## src/rtl/fact_accel_if.sv

```systemverilog
// Data-memory bus slice between the CPU address decoder and the factorial accelerator.
// Writes take effect at the rising edge; rd is combinational from addr.
interface fact_accel_if #(
  parameter int DATA_WIDTH = 32
);
  logic                  we;
  logic [1:0]            addr;
  logic [DATA_WIDTH-1:0] wd;
  logic [DATA_WIDTH-1:0] rd;

  modport master (output we, addr, wd, input rd);
  modport slave  (input we, addr, wd, output rd);
endinterface

```

## src/rtl/fact_accel.sv

```systemverilog
// Memory-mapped iterative factorial: one multiply per clock, done after max(n,1) edges past the go write.
// No backpressure: bus writes are always accepted and reads are combinational without side effects.
module fact_accel #(
  parameter int DATA_WIDTH = 32,
  parameter int N_WIDTH    = 4,
  parameter int N_MAX      = 12
) (
  input  logic         clk,
  input  logic         rst,
  fact_accel_if.slave  bus
);

  localparam logic [1:0] ADDR_N      = 2'd0;
  localparam logic [1:0] ADDR_GO     = 2'd1;
  localparam logic [1:0] ADDR_STATUS = 2'd2;
  localparam logic [1:0] ADDR_RESULT = 2'd3;

  localparam logic [1:0] ST_IDLE = 2'd0;
  localparam logic [1:0] ST_CALC = 2'd1;
  localparam logic [1:0] ST_DONE = 2'd2;

  localparam logic [N_WIDTH-1:0] N_MAX_C = N_WIDTH'(N_MAX);
  localparam logic [N_WIDTH-1:0] ONE_N   = N_WIDTH'(1);

  logic [1:0]            state_q,  state_d;
  logic [N_WIDTH-1:0]    n_q,      n_d;
  logic                  go_q,     go_d;
  logic                  done_q,   done_d;
  logic                  err_q,    err_d;
  logic [DATA_WIDTH-1:0] result_q, result_d;
  logic [DATA_WIDTH-1:0] acc_q,    acc_d;
  logic [N_WIDTH-1:0]    cnt_q,    cnt_d;

  logic                  go_wr;
  logic                  n_wr;
  logic [DATA_WIDTH-1:0] cnt_ext;
  logic [DATA_WIDTH-1:0] rd_dat;

  assign go_wr   = bus.we && (bus.addr == ADDR_GO);
  assign n_wr    = bus.we && (bus.addr == ADDR_N);
  assign cnt_ext = {{(DATA_WIDTH-N_WIDTH){1'b0}}, cnt_q};

  always_comb begin
    state_d  = state_q;
    n_d      = n_q;
    go_d     = go_q;
    done_d   = done_q;
    err_d    = err_q;
    result_d = result_q;
    acc_d    = acc_q;
    cnt_d    = cnt_q;

    if (n_wr)  n_d  = bus.wd[N_WIDTH-1:0];
    if (go_wr) go_d = bus.wd[0];

    case (state_q)
      ST_IDLE, ST_DONE: begin
        // The operand is latched here, so later N writes cannot disturb a running job.
        if (go_wr && bus.wd[0]) begin
          state_d = ST_CALC;
          cnt_d   = n_q;
          acc_d   = DATA_WIDTH'(1);
          done_d  = 1'b0;
          err_d   = 1'b0;
        end
      end
      ST_CALC: begin
        if (cnt_q > N_MAX_C) begin
          state_d  = ST_DONE;
          err_d    = 1'b1;
          done_d   = 1'b1;
          result_d = '0;
        end else if (cnt_q <= ONE_N) begin
          state_d  = ST_DONE;
          done_d   = 1'b1;
          result_d = acc_q;
        end else begin
          acc_d = acc_q * cnt_ext;
          cnt_d = cnt_q - ONE_N;
        end
      end
      default: state_d = ST_IDLE;
    endcase
  end

  always_comb begin
    rd_dat = '0;
    case (bus.addr)
      ADDR_N:      rd_dat[N_WIDTH-1:0] = n_q;
      ADDR_GO:     rd_dat[0]           = go_q;
      ADDR_STATUS: rd_dat[1:0]         = {err_q, done_q};
      ADDR_RESULT: rd_dat              = result_q;
      default:     rd_dat              = '0;
    endcase
  end

  assign bus.rd = rd_dat;

  always_ff @(posedge clk) begin
    if (rst) begin
      state_q  <= ST_IDLE;
      n_q      <= '0;
      go_q     <= 1'b0;
      done_q   <= 1'b0;
      err_q    <= 1'b0;
      result_q <= '0;
      acc_q    <= '0;
      cnt_q    <= '0;
    end else begin
      state_q  <= state_d;
      n_q      <= n_d;
      go_q     <= go_d;
      done_q   <= done_d;
      err_q    <= err_d;
      result_q <= result_d;
      acc_q    <= acc_d;
      cnt_q    <= cnt_d;
    end
  end

endmodule

```

## src/flat_wrapper.sv

```systemverilog
// flat-port wrapper written by rule: the top's interface ports become plain ports
module fact_accel_flat 
#(
  parameter int DATA_WIDTH = 32,
  parameter int N_WIDTH    = 4,
  parameter int N_MAX      = 12
)
  (clk, rst, bus_we, bus_addr, bus_wd, bus_rd);
  fact_accel_if #(.DATA_WIDTH(DATA_WIDTH)) bus_i ();
  input  logic clk;
  input  logic rst;
  input wire logic [$bits(bus_i.we)-1:0] bus_we;
  input wire logic [$bits(bus_i.addr)-1:0] bus_addr;
  input wire logic [$bits(bus_i.wd)-1:0] bus_wd;
  output wire logic [$bits(bus_i.rd)-1:0] bus_rd;
  assign bus_i.we = bus_we;
  assign bus_i.addr = bus_addr;
  assign bus_i.wd = bus_wd;
  assign bus_rd = bus_i.rd;
  fact_accel #(.DATA_WIDTH(DATA_WIDTH), .N_WIDTH(N_WIDTH), .N_MAX(N_MAX)) u_core (.clk(clk), .rst(rst), .bus(bus_i));
endmodule
```

## config.mk

```make
export PLATFORM = ihp-sg13g2
export DESIGN_NAME = fact_accel_flat
export DESIGN_NICKNAME = d
export VERILOG_FILES = /design/src/rtl/fact_accel_if.sv /design/src/rtl/fact_accel.sv /design/src/flat_wrapper.sv
export SDC_FILE = /design/constraint.sdc
export NUM_CORES = 1
export LEC_CHECK = 0
export BUFFER_PORTS_ARGS = -buffer_cell sg13g2_buf_2
export CAP_MARGIN = 20
export CORE_ASPECT_RATIO = 0.7
export CORE_MARGIN = 17
export CORE_UTILIZATION = 52
export CTS_CLUSTER_SIZE = 5
export DETAILED_ROUTE_END_ITERATION = 6
export PLACE_DENSITY = 0.84
export SYNTH_ARGS = -nofsm -noshare
export SYNTH_HDL_FRONTEND = slang
export SYNTH_SLANG_ARGS = --single-unit
export TNS_END_PERCENT = 5
```

## constraint.sdc

```tcl
create_clock -name clk -period 3.12 [get_ports clk]
set_input_delay 0.312 -clock clk [delete_from_list [all_inputs] [get_ports clk]]
set_output_delay 0.312 -clock clk [all_outputs]
set_load 0.02 [all_outputs]
```

[Yosys cells after proc, flatten, opt, wreduce, memory -nomap -nowiden]
Index checks and enable logic that the tools add are counted.
Operators by class
  add/sub/neg operators: 1
  multipliers: 1
  order comparisons: 2
  eq/ne operators: 10
  muxes and demuxes: 24
  reduce and logical (&&, ||, !) cells: 13
Operators with widths (count)
  two-way mux 32 bit: 5
  case mux 32 bit (2 select lines): 1
  multiplier 32 x 4 -> 32 bit: 1
  two-way mux 28 bit: 1
  two-way mux 4 bit: 3
  case mux 2 bit (2 select lines): 2
  case mux 4 bit (2 select lines): 1
  equality test 2 bit (second input constant): 3
  two-way mux 2 bit: 3
  AND reduction 3 bit: 2
  equality test 2 x 1 -> 1 bit (second input constant): 2
  greater-than comparator 4 bit (second input constant): 1
  <= comparator 4 x 1 -> 1 bit (second input constant): 1
  zero test 2 bit: 2
  two-way mux 1 bit: 4
  != test 2 x 1 -> 1 bit (second input constant): 2
  != test 2 bit (second input constant): 2
  case mux 1 bit (2 select lines): 2
  case mux 1 bit (4 select lines): 1
  AND reduction 2 bit: 2
  AND reduction 4 bit: 1
  nonzero test 2 bit: 2
  subtractor 4 x 1 -> 4 bit (second input constant): 1
  logical AND 1 bit: 3
  other kinds (3): 3
Storage, ports and cells
  register bits after elaboration: 77
  input port bits: 37
  output and inout port bits: 32
  word-level logic and storage cells: 59

[Logic depth before layout (Yosys ltp)]
Gate-level depths: netlist (run 1).
  depth in word-level cells: 5
  gate-level depth with buffers: 28
  gate-level depth less buffers: 24

[Worst setup path after synthesis (run 1)]
Ideal clock, no wire load.
  path kind: reg2reg
  start point: reg u_core.cnt_q[2]
  end point: reg u_core.acc_q[31]
  setup time: 0.122 ns
  arrival time: 3.211 ns
  path slack: -0.213 ns
  stages on the path, launching flop included: 27
  buffers on the path: 3
  period minus slack after synthesis: 3.333 ns
  cell sequence: dfrbpq_1 > buf_8 > buf_16 > buf_16 > a22oi_1 > o21ai_1 > xor2_1 > xnor2_1 > xor2_1 > nand4_1 > o21ai_1 > o21ai_1 > nor3_2 > nor3_1 > nor4_2 > a22oi_1 > or4_1 > a21o_1 > a21oi_2 > o21ai_1 > a21oi_2 > a22oi_1 > and3_1 > o21ai_1 > xnor2_1 > a22oi_1 > nor2_1
Between the ends
  cells in the longest elaborated chain, start to end: 4
  elaborated cells between the ends (all ways): 9
  classes of those cells: 1 x mul; 2 x order compare; 2 x eq/ne; 3 x mux; 1 x reduce/logical
RTL lines
  start: declaration: line fact_accel.sv:32  | logic [N_WIDTH-1:0] cnt_q, cnt_d;
  start signal: assignment: line fact_accel.sv:117  | cnt_q <= cnt_d;
  multiplier 32 x 4 -> 32 bit: line fact_accel.sv:78  | acc_d = acc_q * cnt_ext;
  two-way mux 32 bit: line fact_accel.sv:73  | end else if (cnt_q <= ONE_N) begin
  two-way mux 32 bit: line fact_accel.sv:68  | if (cnt_q > N_MAX_C) begin
  case mux 32 bit (2 select lines): line fact_accel.sv:56  | case (state_q)
  end signal: assignment: line fact_accel.sv:107  | acc_q <= '0;
  end signal: assignment: line fact_accel.sv:116  | acc_q <= acc_d;
  end: declaration: line fact_accel.sv:31  | logic [DATA_WIDTH-1:0] acc_q, acc_d;
Several ways; a longest one is shown, not always the timed one. The select of a mux whose other input is x is not followed.
A chain may end at the register's enable or synchronous reset.

[Final worst setup path (run 1)]
  start point: reg u_core.cnt_q[1]
  end point: reg u_core.acc_q[31]
Same word-level chain as after synthesis.

==> results of run 1 <==
==> stage by stage <==
stage	instances	hold slack, ns	instance area (um^2)
final	1603	0.191	18500
after global routing	1603	0.167	18500
after CTS	1578	0.144	18200
after detailed placement	1544	0.287	17200
after global placement	1544	0.280	17200
after floorplan	1284	0.265	15300
==> layer usage <==
metal,part of all wire,vias to the layer above
Metal1,-,4789
Metal2,0.47,4413
Metal3,0.45,592
Metal4,0.077,21
Metal5,0.0021,-
==> cells in the final DEF, fill, tap and decap left out, drive strengths merged <==
master	n
or3	2
and3	7
or2	26
buf	427
mux4	1
a21oi	89
a21o	8
xnor2	134
tiehi	77
and2	59
nor4	7
dfrbpq	77
nor2	84
nand2	223
nand4	20
nand3b	4
nor2b	19
or4	1
nand2b	23
nand3	58
a22oi	60
mux2	5
a221oi	9
o21ai	92
nor3	22
xor2	33
inv	36
==> layout make-up <==
type | instances | area share
Tie cell | 77 | 0.0301
Timing Repair Buffer | 410 | 0.183
Multi-Input combinational cell | 986 | 0.531
Sequential cell | 77 | 0.204
Inverter | 33 | 0.00969
Clock inverter | 3 | 0.000881
Clock buffer | 17 | 0.0404
==> cells by family (layout without fill, tap and decap cells) <==
| logic type | Yosys count | count (layout) |
|---|---|---|
| simple gates | 555 | 555 |
| compound gates | 258 | 258 |
| xor+xnor | 167 | 167 |
| buf+inv | 144 | 463 |
| flops | 77 | 77 |
| mux | 6 | 6 |
| other cells | 1 | 77 |
==> flip-flops by register name, indices dropped and copies added, names as in the netlist <==
signal,count
u_core.cnt_q,4
u_core.acc_q,32
u_core.n_q,4
u_core.state_q,2
u_core.result_q,32
u_core.done_q,1
u_core.err_q,1
u_core.go_q,1
==> worst max-delay path: cells and delay by family, from the launching register on <==
kind            cells  cell delay (ns)
buf+inv             7             0.78
xor+xnor            4             0.50
simple gates       11             1.24
flops               1             0.24
compound gates      9             0.95
==> final timing paths <==
check	depth (start not counted)	slack (ns)	to
setup reg to reg	31	-0.70	u_core.acc_q[31]$_SDFFE_PP0P_
setup / recovery	31	-0.70	u_core.acc_q[31]$_SDFFE_PP0P_
hold / removal	2	0.19	u_core.result_q[20]$_SDFFE_PP0P_
hold reg to reg	2	0.29	u_core.result_q[15]$_SDFFE_PP0P_
==> power breakdown <==
group | internal, mW | switching, mW
combinational | 0.0159 | 0.0464
clock | 0.771 | 0.374
sequential | 1.34 | 0.00259
==> what timing repair did <==
| item | in CTS | in global routing |
|---|---|---|
| gates resized for setup | 11 | 36 |
| pin swaps | 18 | 60 |
| endpoints found under the setup margin | 10 | 28 |
| endpoints found under the hold margin | 0 | 0 |
| setup buffers | 14 | 25 |
==> summary.txt, run 1 <==
Run status
  – Status: complete, but fails checks
  – Violated checks: max-fanout violations, negative setup slack

Synth
  – Synthesized flop and latch total: 77
  – Commonest cells in the synthesized netlist: nand2_1, xnor2_1, o21ai_1
  – Syn_area_per_cell: 12.2 um^2
  – Simple-gate share of the synthesized area: 0.315
  – Area contributors post-synth: dfrbpq_1, xnor2_1, nand2_1, o21ai_1, a21oi_1
  – Post-Synthesis Cells: 1208
  – Post-synth top area share: 0.256
  – Sequential share of the synthesized area: 0.256
  – Unique cell type count in the Yosys netlist: 35
  – Cell taking the most area after synthesis: dfrbpq_1
  – Mux contribution to synthesized area: 0.00876
  – Compound-gate portion of the synthesized area: 0.172
  – Main combinational cell family by area after synthesis: simple AND/OR/NAND/NOR gates
  – Ys Warns: 1
  – Synthesized cell area: 14700 um^2
  – Count leader, synth: nand2_1
  – Xor-xnor portion of the synthesized cell area: 0.165
  – Ys flop type: dfrbpq_1

Timing
  – RSZ-0062 raised after global routing: true
  – Final Skew: 0.0225 ns
  – Setup tns final: -3.12 ns
  – Max-slew violation count: 0
  – Setup WS post-layout: -0.698 ns
  – Slew @ Worst Pin: 0.394 ns
  – Fin crit period: 3.82 ns
  – Max-fanout violation count: 1
  – # setup viols final: 9
  – Final Hold Vio Count: 0
  – FMAX: 262 MHz
  – Slew margin rel.: 0.843
  – Final period util: 1.22

Drt
  – Vias: 9815
  – Wire length on Metal4: 2930 um
  – Routed wire length: 37900 um
  – Metal2 wire length: 17900 um
  – DRT Pass-1 Iters: 5
  – Vias per cell: 6.12
  – Initial drt markers: 868
  – Wire length on Metal3: 17000 um
  – Routed wire per std cell: 23.6 um
  – DRC: 0
  – Antenna viol nets, final: 0

Finish
  – P&R area growth vs syn: 26.0%
  – # diodes: 0
  – Sequential cell area: 3790 um^2
  – Filler cells: 1317
  – Nets: 1639
  – Fin util: 0.679
  – Area of the multi-input gates: 9850 um^2
  – Share of cells above drive strength 1: 0.0961

Worst setup path
  – Slowest CP cell: dfrbpq_2
  – FF-to-FF Start: u_core.cnt_q[1]$_SDFFE_PP0P_
  – Worst Setup SP: u_core.cnt_q[1]$_SDFFE_PP0P_
  – Worst path most repeated cell: xnor2_1
  – CP Capture Type: flop
  – Max incr delay on CP: 0.24 ns
  – WS Path Type: flop to flop
  – CP Launch Type: flop
  – Worst-path fanout max: 8
  – CP required: 3.30 ns
  – Arrival @ worst endpoint: 4.00 ns

Clock network
  – CTS tree: built
  – Total CTS buffers: 17
  – Clock buffer depth: 2
  – Clock sink count: 77
  – Latest clock arrival within the worst-skew pair: 0.31 ns
  – Clock-pin slew of the registers on the worst-case setup and hold paths: 0.03 ns
  – H-tree Lvls: 4
  – Hold_buf cts: 0
  – Root buf cell: buf_8

Placement
  – Hpwl dp: 27200 um
  – PortBufs: 40
  – Place WS: -0.643 ns
  – Placer Congestion: 0.473

Floorplan
  – DIE WIDTH: 235 um
  – Boundary Pins: 69
  – Starting Density: 0.539
  – CORE AREA: 27300 um^2
  – Die area: 41100 um^2
  – # Taps: 0
  – Die extent in y: 175 um
  – Rows: 36

Power
  – Pleak: 672 nW
  – PnR Total Power: 2.55 mW
  – Max VDD drop: 5450 uV
  – Pwr dens: 138 nW/um^2

Global route
  – GR Util Metal2: 0.285
  – Grt total ovfl: 0
  – Vias in the first global route: 9361
  – Initial antenna violation count: 0
  – GR Layer Usage Metal3: 0.195
  – Largest net degree at the start of global routing: 17
  – Metal4 Use GR: 0.00758
  – GRT Total Usage: 0.119
  – First-pass GRT wire length: 59300 um
  – Global routing's busiest layer: Metal2

Run
  – Maximum capacitance violations: 0

Worst hold path
  – Hold path start: rst
  – Tightest Hold Check Type: input port to flop
(Power assumes the default switching activity.)
==> run 2, diff against run 1 <==
--- a/config.mk
+++ b/config.mk
@@ -7,2 +7,3 @@
 export LEC_CHECK = 0
+export ABC_AREA = 1
 export BUFFER_PORTS_ARGS = -buffer_cell sg13g2_buf_2
@@ -14,3 +15,3 @@
 export DETAILED_ROUTE_END_ITERATION = 6
-export PLACE_DENSITY = 0.84
+export PLACE_DENSITY = 0.85
 export SYNTH_ARGS = -nofsm -noshare
==> constraint.sdc (replaced) <==
create_clock -name clk -period 3.12 [get_ports clk]
set_input_delay 0.468 -clock clk [delete_from_list [all_inputs] [get_ports clk]]
set_output_delay 0.468 -clock clk [all_outputs]
set_load 0.02 [all_outputs]
==> run 2 against run 1 <==
Effect of this change: the run ends with max-fanout violations unresolved; first-iteration DRC count is 50% lower; sequential share of layout area is 4.9 points higher; clock skew is 0.010 ns lower; area after synthesis is 11% lower; largest cell class unchanged.
==> summary.txt, run 2 <==
Worst setup path
  – Worst-path fanout max: 5 (was 8)
  – RR Endpoint: u_core.acc_q[30]$_SDFFE_PP0P_ (was u_core.acc_q[31]$_SDFFE_PP0P_)
  – FF-to-FF Start: u_core.acc_q[1]$_SDFFE_PP0P_ (was u_core.cnt_q[1]$_SDFFE_PP0P_)
  – CP required: 3.30 ns (about the same)
  – R2r setup slk: 0.1 ns (was -0.70 ns)
  – CP Launch Type: flop (unchanged)
  – Worst Setup SP: u_core.acc_q[1]$_SDFFE_PP0P_ (was u_core.cnt_q[1]$_SDFFE_PP0P_)
  – Max incr delay on CP: 0.22 ns (was 0.24 ns)
  – Worst-case reg-to-reg path depth: 36 (was 31)
  – Worst path most repeated cell: nand2_2 (was xnor2_1)
  – Slowest CP cell: dfrbpq_2 (unchanged)
  – Critical Path Sink: u_core.acc_q[30]$_SDFFE_PP0P_ (was u_core.acc_q[31]$_SDFFE_PP0P_)
  – CP Capture Type: flop (unchanged)
  – WS Path Type: flop to flop (unchanged)
  – Arrival @ worst endpoint: 3.20 ns (was 4.00 ns)

Finish
  – Filler cells: 1310 (was 1317)
  – Commonest non-fill, non-tap cell in the layout: nand2_1 (was buf_1)
  – Design area: 14900 um^2 (was 18500 um^2)
  – Fin util: 0.613 (was 0.679)
  – Commonest cells after routing, fill and taps aside: nand2_1, nor2_1, a21oi_1 (was buf_1, nand2_1, xnor2_1)
  – Nets: 1347 (was 1639)
  – Share of cells above drive strength 1: 0.0938 (was 0.0961)
  – # diodes: 0 (unchanged)
  – Largest registers in the final layout: u_core.acc_q (32), u_core.result_q (32) (unchanged)
  – P&R area growth vs syn: 13.7% (was 26.0%)

Drt
  – Initial drt markers: 434 (was 868)
  – Vias: 7370 (was 9815)
  – Routed wire length: 26400 um (was 37900 um)
  – Antenna viol nets, final: 0 (unchanged)
  – DRC: 0 (unchanged)
  – Routed wire per std cell: 20.1 um (was 23.6 um)
  – DRT Pass-1 Iters: 4 (was 5)
  – Vias per cell: 5.62 (was 6.12)

Floorplan
  – Rows: 34 (was 36)
  – DIE WIDTH: 224 um (was 235 um)
  – CORE AREA: 24400 um^2 (was 27300 um^2)
  – Die area: 37400 um^2 (was 41100 um^2)
  – Die extent in y: 167 um (was 175 um)
  – Boundary Pins: 69 (unchanged)
  – Starting Density: 0.539 (about the same)
  – # Taps: 0 (unchanged)

Global route
  – Initial antenna violation count: 0 (unchanged)
  – Grt total ovfl: 0 (unchanged)
  – GRT Total Usage: 0.0921 (was 0.119)
  – Largest net degree at the start of global routing: 17 (unchanged)
  – Vias in the first global route: 7231 (was 9361)
  – First-pass GRT wire length: 42200 um (was 59300 um)

Synth
  – Synthesized cell area: 13100 um^2 (was 14700 um^2)
  – Post-Synthesis Cells: 1153 (was 1208)
  – Count leader, synth: nand2_1 (unchanged)
  – Commonest cells in the synthesized netlist: nand2_1, nor2_1, a21oi_1 (was nand2_1, xnor2_1, o21ai_1)
  – Ys flop type: dfrbpq_1 (unchanged)
  – Area contributors post-synth: dfrbpq_1, nand2_1, nor2_1, a21oi_1, xnor2_1 (was dfrbpq_1, xnor2_1, nand2_1, o21ai_1, a21oi_1)
  – Sequential share of the synthesized area: 0.287 (was 0.256)
  – Unique cell type count in the Yosys netlist: 28 (was 35)
  – Post-synth top area share: 0.287 (was 0.256)
  – Synthesized flop and latch total: 77 (unchanged)
  – Ys Warns: 1 (unchanged)
  – Syn_area_per_cell: 11.4 um^2 (was 12.2 um^2)
  – Cell taking the most area after synthesis: dfrbpq_1 (unchanged)

Timing
  – Max-fanout violation count: 1 (unchanged)
  – Fin crit period: 3.02 ns (was 3.82 ns)
  – RSZ-0062 raised after global routing: true (unchanged)
  – Slew margin rel.: 0.829 (was 0.843)
  – Final period util: 0.968 (was 1.22)
  – Max-slew violation count: 0 (unchanged)
  – Setup tns final: 0 ns (was -3.12 ns)
  – # setup viols final: 0 (was 9)
  – Final Skew: 0.0124 ns (was 0.0225 ns)
  – Slew @ Worst Pin: 0.429 ns (was 0.394 ns)
  – FMAX: 331 MHz (was 262 MHz)
  – Final Hold Vio Count: 0 (unchanged)
  – Hold slack: 0.300 ns (was 0.191 ns)

Clock network
  – Clock-pin slew of the registers on the worst-case setup and hold paths: 0.03 ns (about the same)
  – Root buf cell: buf_8 (unchanged)
  – CTS tree: built (unchanged)
  – H-tree Lvls: 4 (unchanged)
  – Latest clock arrival within the worst-skew pair: 0.30 ns (was 0.31 ns)
  – Clock sink count: 77 (unchanged)
  – Total CTS buffers: 17 (unchanged)
  – Clock buffer depth: 2 (unchanged)

Power
  – PnR Total Power: 2.52 mW (was 2.55 mW)
  – Pwr dens: 169 nW/um^2 (was 138 nW/um^2)
  – Pleak: 662 nW (was 672 nW)
  – Max VDD drop: 6020 uV (was 5450 uV)

Run status
  – Status: complete, but fails checks (unchanged)
  – Violated checks: max-fanout violations (was max-fanout violations, negative setup slack)

Worst hold path
  – Tightest Hold Check Type: flop to flop (was input port to flop)

Placement
  – Placer Congestion: 0.477 (was 0.473)
  – PortBufs: 40 (unchanged)
  – Placed Area: 13800 um^2 (was 17200 um^2)
  – Hpwl dp: 19800 um (was 27200 um)

Run
  – Maximum capacitance violations: 0 (unchanged)
-- run 2: changes by cell type after synthesis, sizes merged, moves of 54 or more --
cell,previous run,this run
a22oi,60,5
and2,59,4
inv,33,109
nand2,223,297
nor2,84,160
o21ai,92,38
xnor2,134,66
-- run 2: per-stage QoR --
stage | worst slack, ns | std cells
3_3_place_gp | 0.101 | 1250
6_report | 0.0997 | 1311
3_5_place_dp | 0.0125 | 1250
5_1_grt | -0.130 | 1311
2_1_floorplan | 0.559 | 1229
4_1_cts | 0.0470 | 1272
-- run 2: final cells by class --
cell class	count	area (um^2)	area share
Sequential cell	77	3780	0.253
Multi-Input combinational cell	892	8160	0.546
Clock buffer	17	749	0.0502
Inverter	109	597	0.0400
Clock inverter	3	16.3	0.00109
Tie cell	77	559	0.0374
Timing Repair Buffer	136	1070	0.0718
-- run 2: power breakdown --
| group | internal (mW) | switching (mW) | total (mW) |
|---|---|---|---|
| Combinational | 0.0158 | 0.0528 | 0.0687 |
| Sequential | 1.34 | 0.00321 | 1.35 |
| Clock | 0.769 | 0.338 | 1.11 |
-- run 2: repair_timing --
item	CTS	global route
setup buffers	2	39
hold endpoints to repair	0	0
hold buffers	0	0
endpoints found under the setup margin	3	9
resized for setup	0	19
pin swaps	1	21
-- run 2: cell families after synthesis --
family	Yosys count	synth area share
buffers and inverters	183	0.0939
XOR/XNOR	124	0.137
other	1	0.000552
AND/OR/NAND/NOR	599	0.363
AO/OA/AOI/OAI	169	0.119
flip-flops	77	0.287
-- run 2: worst min path at each step --
stage | start | endpoint | cells after the start
3_3_place_gp | u_core.err_q$_SDFFE_PP0P_ | u_core.err_q$_SDFFE_PP0P_ | 2
3_5_place_dp | u_core.done_q$_SDFFE_PP0P_ | u_core.done_q$_SDFFE_PP0P_ | 2
5_1_grt | u_core.result_q[26]$_SDFFE_PP0P_ | u_core.result_q[26]$_SDFFE_PP0P_ | 2
2_1_floorplan | u_core.err_q$_SDFFE_PP0P_ | u_core.err_q$_SDFFE_PP0P_ | 2
6_report | u_core.done_q$_SDFFE_PP0P_ | u_core.done_q$_SDFFE_PP0P_ | 2
4_1_cts | u_core.done_q$_SDFFE_PP0P_ | u_core.done_q$_SDFFE_PP0P_ | 2
-- run 2: routing by layer --
metal   global-route usage  vias to the layer above  wire length [um]
Metal1                   -                     3865                 -
Metal2               0.220                     3247             13200
Metal3               0.154                      258             11700
Metal4             0.00189                        0              1520
Metal5                   0                        -                 0
-- run 2: worst max-delay path: cells and delay by family, from the launching register on --
kind | cells | cell delay [ns]
xor gates and xnor gates | 2 | 0.33
buffers and inverters | 2 | 0.17
AOI/OAI and AO/OA | 2 | 0.19
DFF | 1 | 0.22
and+or+nand+nor | 30 | 2.00
==> run 3, diff against run 2 <==
CORE_UTILIZATION = 56   (was 52)
PLACE_DENSITY = 0.9   (was 0.85)
SKIP_LAST_GASP = 1   (was not set)
==> run 3 against run 2 <==
Effect of this change: the run still ends with max-fanout violations unresolved; maximum frequency fell by 1.6%; register-to-register slack got worse by 0.05 ns; critical path type unchanged; hold slack improved by 0.00099 ns; combinational power fell by 1%; wire length fell by 1.6%; global-route usage rose by 0.51 points; clock skew fell by 0.0042 ns; highest routed layer is now Metal5; first-iteration DRC count rose by 1.6%; largest cell class unchanged; critical path depth rose by 1; sequential power barely moved.
==> summary.txt, run 3 (synthesis gave the netlist of run 2 again) <==
Run status
  – Status: complete, but fails checks (unchanged)
  – Violated checks: max-fanout violations (unchanged)

Drt
  – Routed wire per std cell: 20.0 um (was 20.1 um)
  – DRC: 0 (unchanged)
  – Initial drt markers: 441 (was 434)
  – Routed wire length: 26000 um (was 26400 um)
  – Antenna viol nets, final: 0 (unchanged)
  – Vias per cell: 5.65 (was 5.62)
  – Vias: 7337 (was 7370)
  – DRT Pass-1 Iters: 5 (was 4)

Global route
  – First-pass GRT wire length: 41100 um (was 42200 um)
  – Largest net degree at the start of global routing: 17 (unchanged)
  – Initial antenna violation count: 0 (unchanged)
  – Vias in the first global route: 6970 (was 7231)
  – GRT Total Usage: 0.0972 (was 0.0921)
  – Grt total ovfl: 0 (unchanged)

Finish
  – # diodes: 0 (unchanged)
  – Fin util: 0.653 (was 0.613)
  – Non-filler cells, final: 1298 (was 1311)
  – Share of cells above drive strength 1: 0.0971 (was 0.0938)
  – Largest registers in the final layout: u_core.acc_q (32), u_core.result_q (32) (unchanged)
  – Sequential cell area: 3780 um^2 (unchanged)
  – Commonest non-fill, non-tap cell in the layout: nand2_1 (unchanged)
  – P&R area growth vs syn: 13.1% (was 13.7%)
  – Area of the multi-input gates: 8180 um^2 (was 8160 um^2)
  – Filler cells: 1157 (was 1310)
  – Nets: 1334 (was 1347)
  – Commonest cells after routing, fill and taps aside: nand2_1, nor2_1, a21oi_1 (unchanged)

Floorplan
  – CORE AREA: 22800 um^2 (was 24400 um^2)
  – Starting Density: 0.577 (was 0.539)
  – Boundary Pins: 69 (unchanged)
  – Die area: 35200 um^2 (was 37400 um^2)
  – Die extent in y: 162 um (was 167 um)
  – # Taps: 0 (unchanged)
  – DIE WIDTH: 217 um (was 224 um)
  – Rows: 33 (was 34)

Clock network
  – H-tree Lvls: 4 (unchanged)
  – CTS tree: built (unchanged)
  – Latest clock arrival within the worst-skew pair: 0.30 ns (about the same)
  – Clock-pin slew of the registers on the worst-case setup and hold paths: 0.03 ns (about the same)
  – Root buf cell: buf_8 (unchanged)
  – Clock buffer depth: 2 (unchanged)
  – Clock sink count: 77 (unchanged)
  – Total CTS buffers: 17 (unchanged)

Timing
  – Max-slew violation count: 0 (unchanged)
  – Slew @ Worst Pin: 0.465 ns (was 0.429 ns)
  – Slew margin rel.: 0.815 (was 0.829)
  – Setup WS post-layout: 0.0498 ns (was 0.0997 ns)
  – Final Hold Vio Count: 0 (unchanged)
  – Hold slack: 0.301 ns (was 0.300 ns)
  – # setup viols final: 0 (unchanged)
  – FMAX: 326 MHz (was 331 MHz)
  – Final period util: 0.984 (was 0.968)
  – Final Skew: 0.00824 ns (was 0.0124 ns)
  – RSZ-0062 raised after global routing: true (unchanged)
  – Fin crit period: 3.07 ns (was 3.02 ns)
  – Max-fanout violation count: 1 (unchanged)

Power
  – Pwr dens: 170 nW/um^2 (was 169 nW/um^2)
  – Combinational Power Share: 0.027 (about the same)
  – Pleak: 573 nW (was 662 nW)
  – Cell-internal power: 2.13 mW (about the same)
  – Switching portion of total power: 0.156 (about the same)
  – Sequential share of power: 0.534 (about the same)
  – Max VDD drop: 5570 uV (was 6020 uV)
  – P_sw: 0.393 mW (was 0.394 mW)
  – Power share of the clock group: 0.439 (about the same)

Worst setup path
  – CP Capture Type: flop (unchanged)
  – FF-to-FF Start: u_core.acc_q[1]$_SDFFE_PP0P_ (unchanged)
  – Worst-case reg-to-reg path depth: 37 (was 36)
  – Slowest CP cell: dfrbpq_2 (unchanged)
  – CP Launch Type: flop (unchanged)
  – Worst-path fanout max: 6 (was 5)
  – RR Endpoint: u_core.acc_q[30]$_SDFFE_PP0P_ (unchanged)
  – Worst path most repeated cell: nand2_2 (unchanged)
  – R2r setup slk: 0.05 ns (was 0.1 ns)
  – Arrival @ worst endpoint: 3.25 ns (was 3.20 ns)
  – CP required: 3.30 ns (about the same)
  – Max incr delay on CP: 0.22 ns (about the same)
  – WS Path Type: flop to flop (unchanged)

Worst hold path
  – Hold path start: u_core.result_q[23]$_SDFFE_PP0P_ (was u_core.done_q$_SDFFE_PP0P_)
  – Hold path cells: 2 (unchanged)
  – Endpoint, Worst Hold: u_core.result_q[23]$_SDFFE_PP0P_ (was u_core.done_q$_SDFFE_PP0P_)
  – Tightest Hold Check Type: flop to flop (unchanged)

Run
  – Maximum capacitance violations: 0 (unchanged)

Placement
  – Placed cells: 1249 (was 1250)
  – Hpwl dp: 19500 um (was 19800 um)
  – Place WS: 0.128 ns (was 0.0125 ns)
  – PortBufs: 40 (unchanged)
  – Placer Congestion: 0.479 (was 0.477)
## run 3: what timing repair did
item,in CTS,in global routing
hold buffers,0,0
setup endpoints to repair,0,8
setup buffers,0,29
gates resized for setup,0,27
## run 3: final cells by class
| type | count | area share |
|---|---|---|
| Sequential cell | 77 | 0.255 |
| Clock inverter | 3 | 0.00110 |
| Timing Repair Buffer | 123 | 0.0659 |
| Inverter | 109 | 0.0403 |
| Multi-Input combinational cell | 892 | 0.550 |
| Clock buffer | 17 | 0.0504 |
| Tie cell | 77 | 0.0376 |
## run 3: metal layers
layer | track usage | routed length [um] | vias to the layer above
Metal5 | 0 | 64 | -
Metal4 | 0.00218 | 1240 | 6
Metal3 | 0.161 | 11600 | 237
Metal2 | 0.235 | 13000 | 3258
Metal1 | - | - | 3836
## run 3: stage by stage
| step | power, mW | area [um^2] | TNS, ns |
|---|---|---|---|
| 2_1_floorplan | 1.40 | 13700 | 0 |
| 3_3_place_gp | 1.42 | 13800 | 0 |
| 3_5_place_dp | 1.42 | 13800 | 0 |
| 4_1_cts | 2.53 | 14600 | 0 |
| 5_1_grt | 2.58 | 14900 | -0.761 |
| 6_report | 2.52 | 14900 | 0 |
## run 3: worst max path at each step
stage,start,endpoint,slack [ns],depth (start not counted)
2_1_floorplan,u_core.cnt_q[2]$_SDFFE_PP0P_,u_core.acc_q[30]$_SDFFE_PP0P_,0.56,36
3_3_place_gp,u_core.acc_q[2]$_SDFFE_PP0P_,u_core.acc_q[30]$_SDFFE_PP0P_,0.23,33
3_5_place_dp,u_core.acc_q[1]$_SDFFE_PP0P_,u_core.acc_q[30]$_SDFFE_PP0P_,0.13,33
4_1_cts,u_core.cnt_q[2]$_SDFFE_PP0P_,u_core.acc_q[31]$_SDFFE_PP0P_,0.07,35
5_1_grt,u_core.cnt_q[2]$_SDFFE_PP0P_,u_core.acc_q[30]$_SDFFE_PP0P_,-0.20,37
6_report,u_core.acc_q[1]$_SDFFE_PP0P_,u_core.acc_q[30]$_SDFFE_PP0P_,0.05,37
## run 3: power groups by stage
stage          Clock [mW]  Combinational [mW]  Sequential, mW
4_1_cts              1.12              0.0648            1.35
5_1_grt              1.16              0.0763            1.35
2_1_floorplan           0              0.0467            1.36
3_5_place_dp            0              0.0640            1.36
6_report             1.11              0.0679            1.35
3_3_place_gp            0              0.0624            1.36
## run 3: worst max-delay path: cells and delay by family, from the launching register on
kind	cells	cell delay, ns
and+or+nand+nor	31	2.18
buffers and inverters	4	0.31
AOI/OAI and AO/OA	2	0.25
DFF	1	0.22
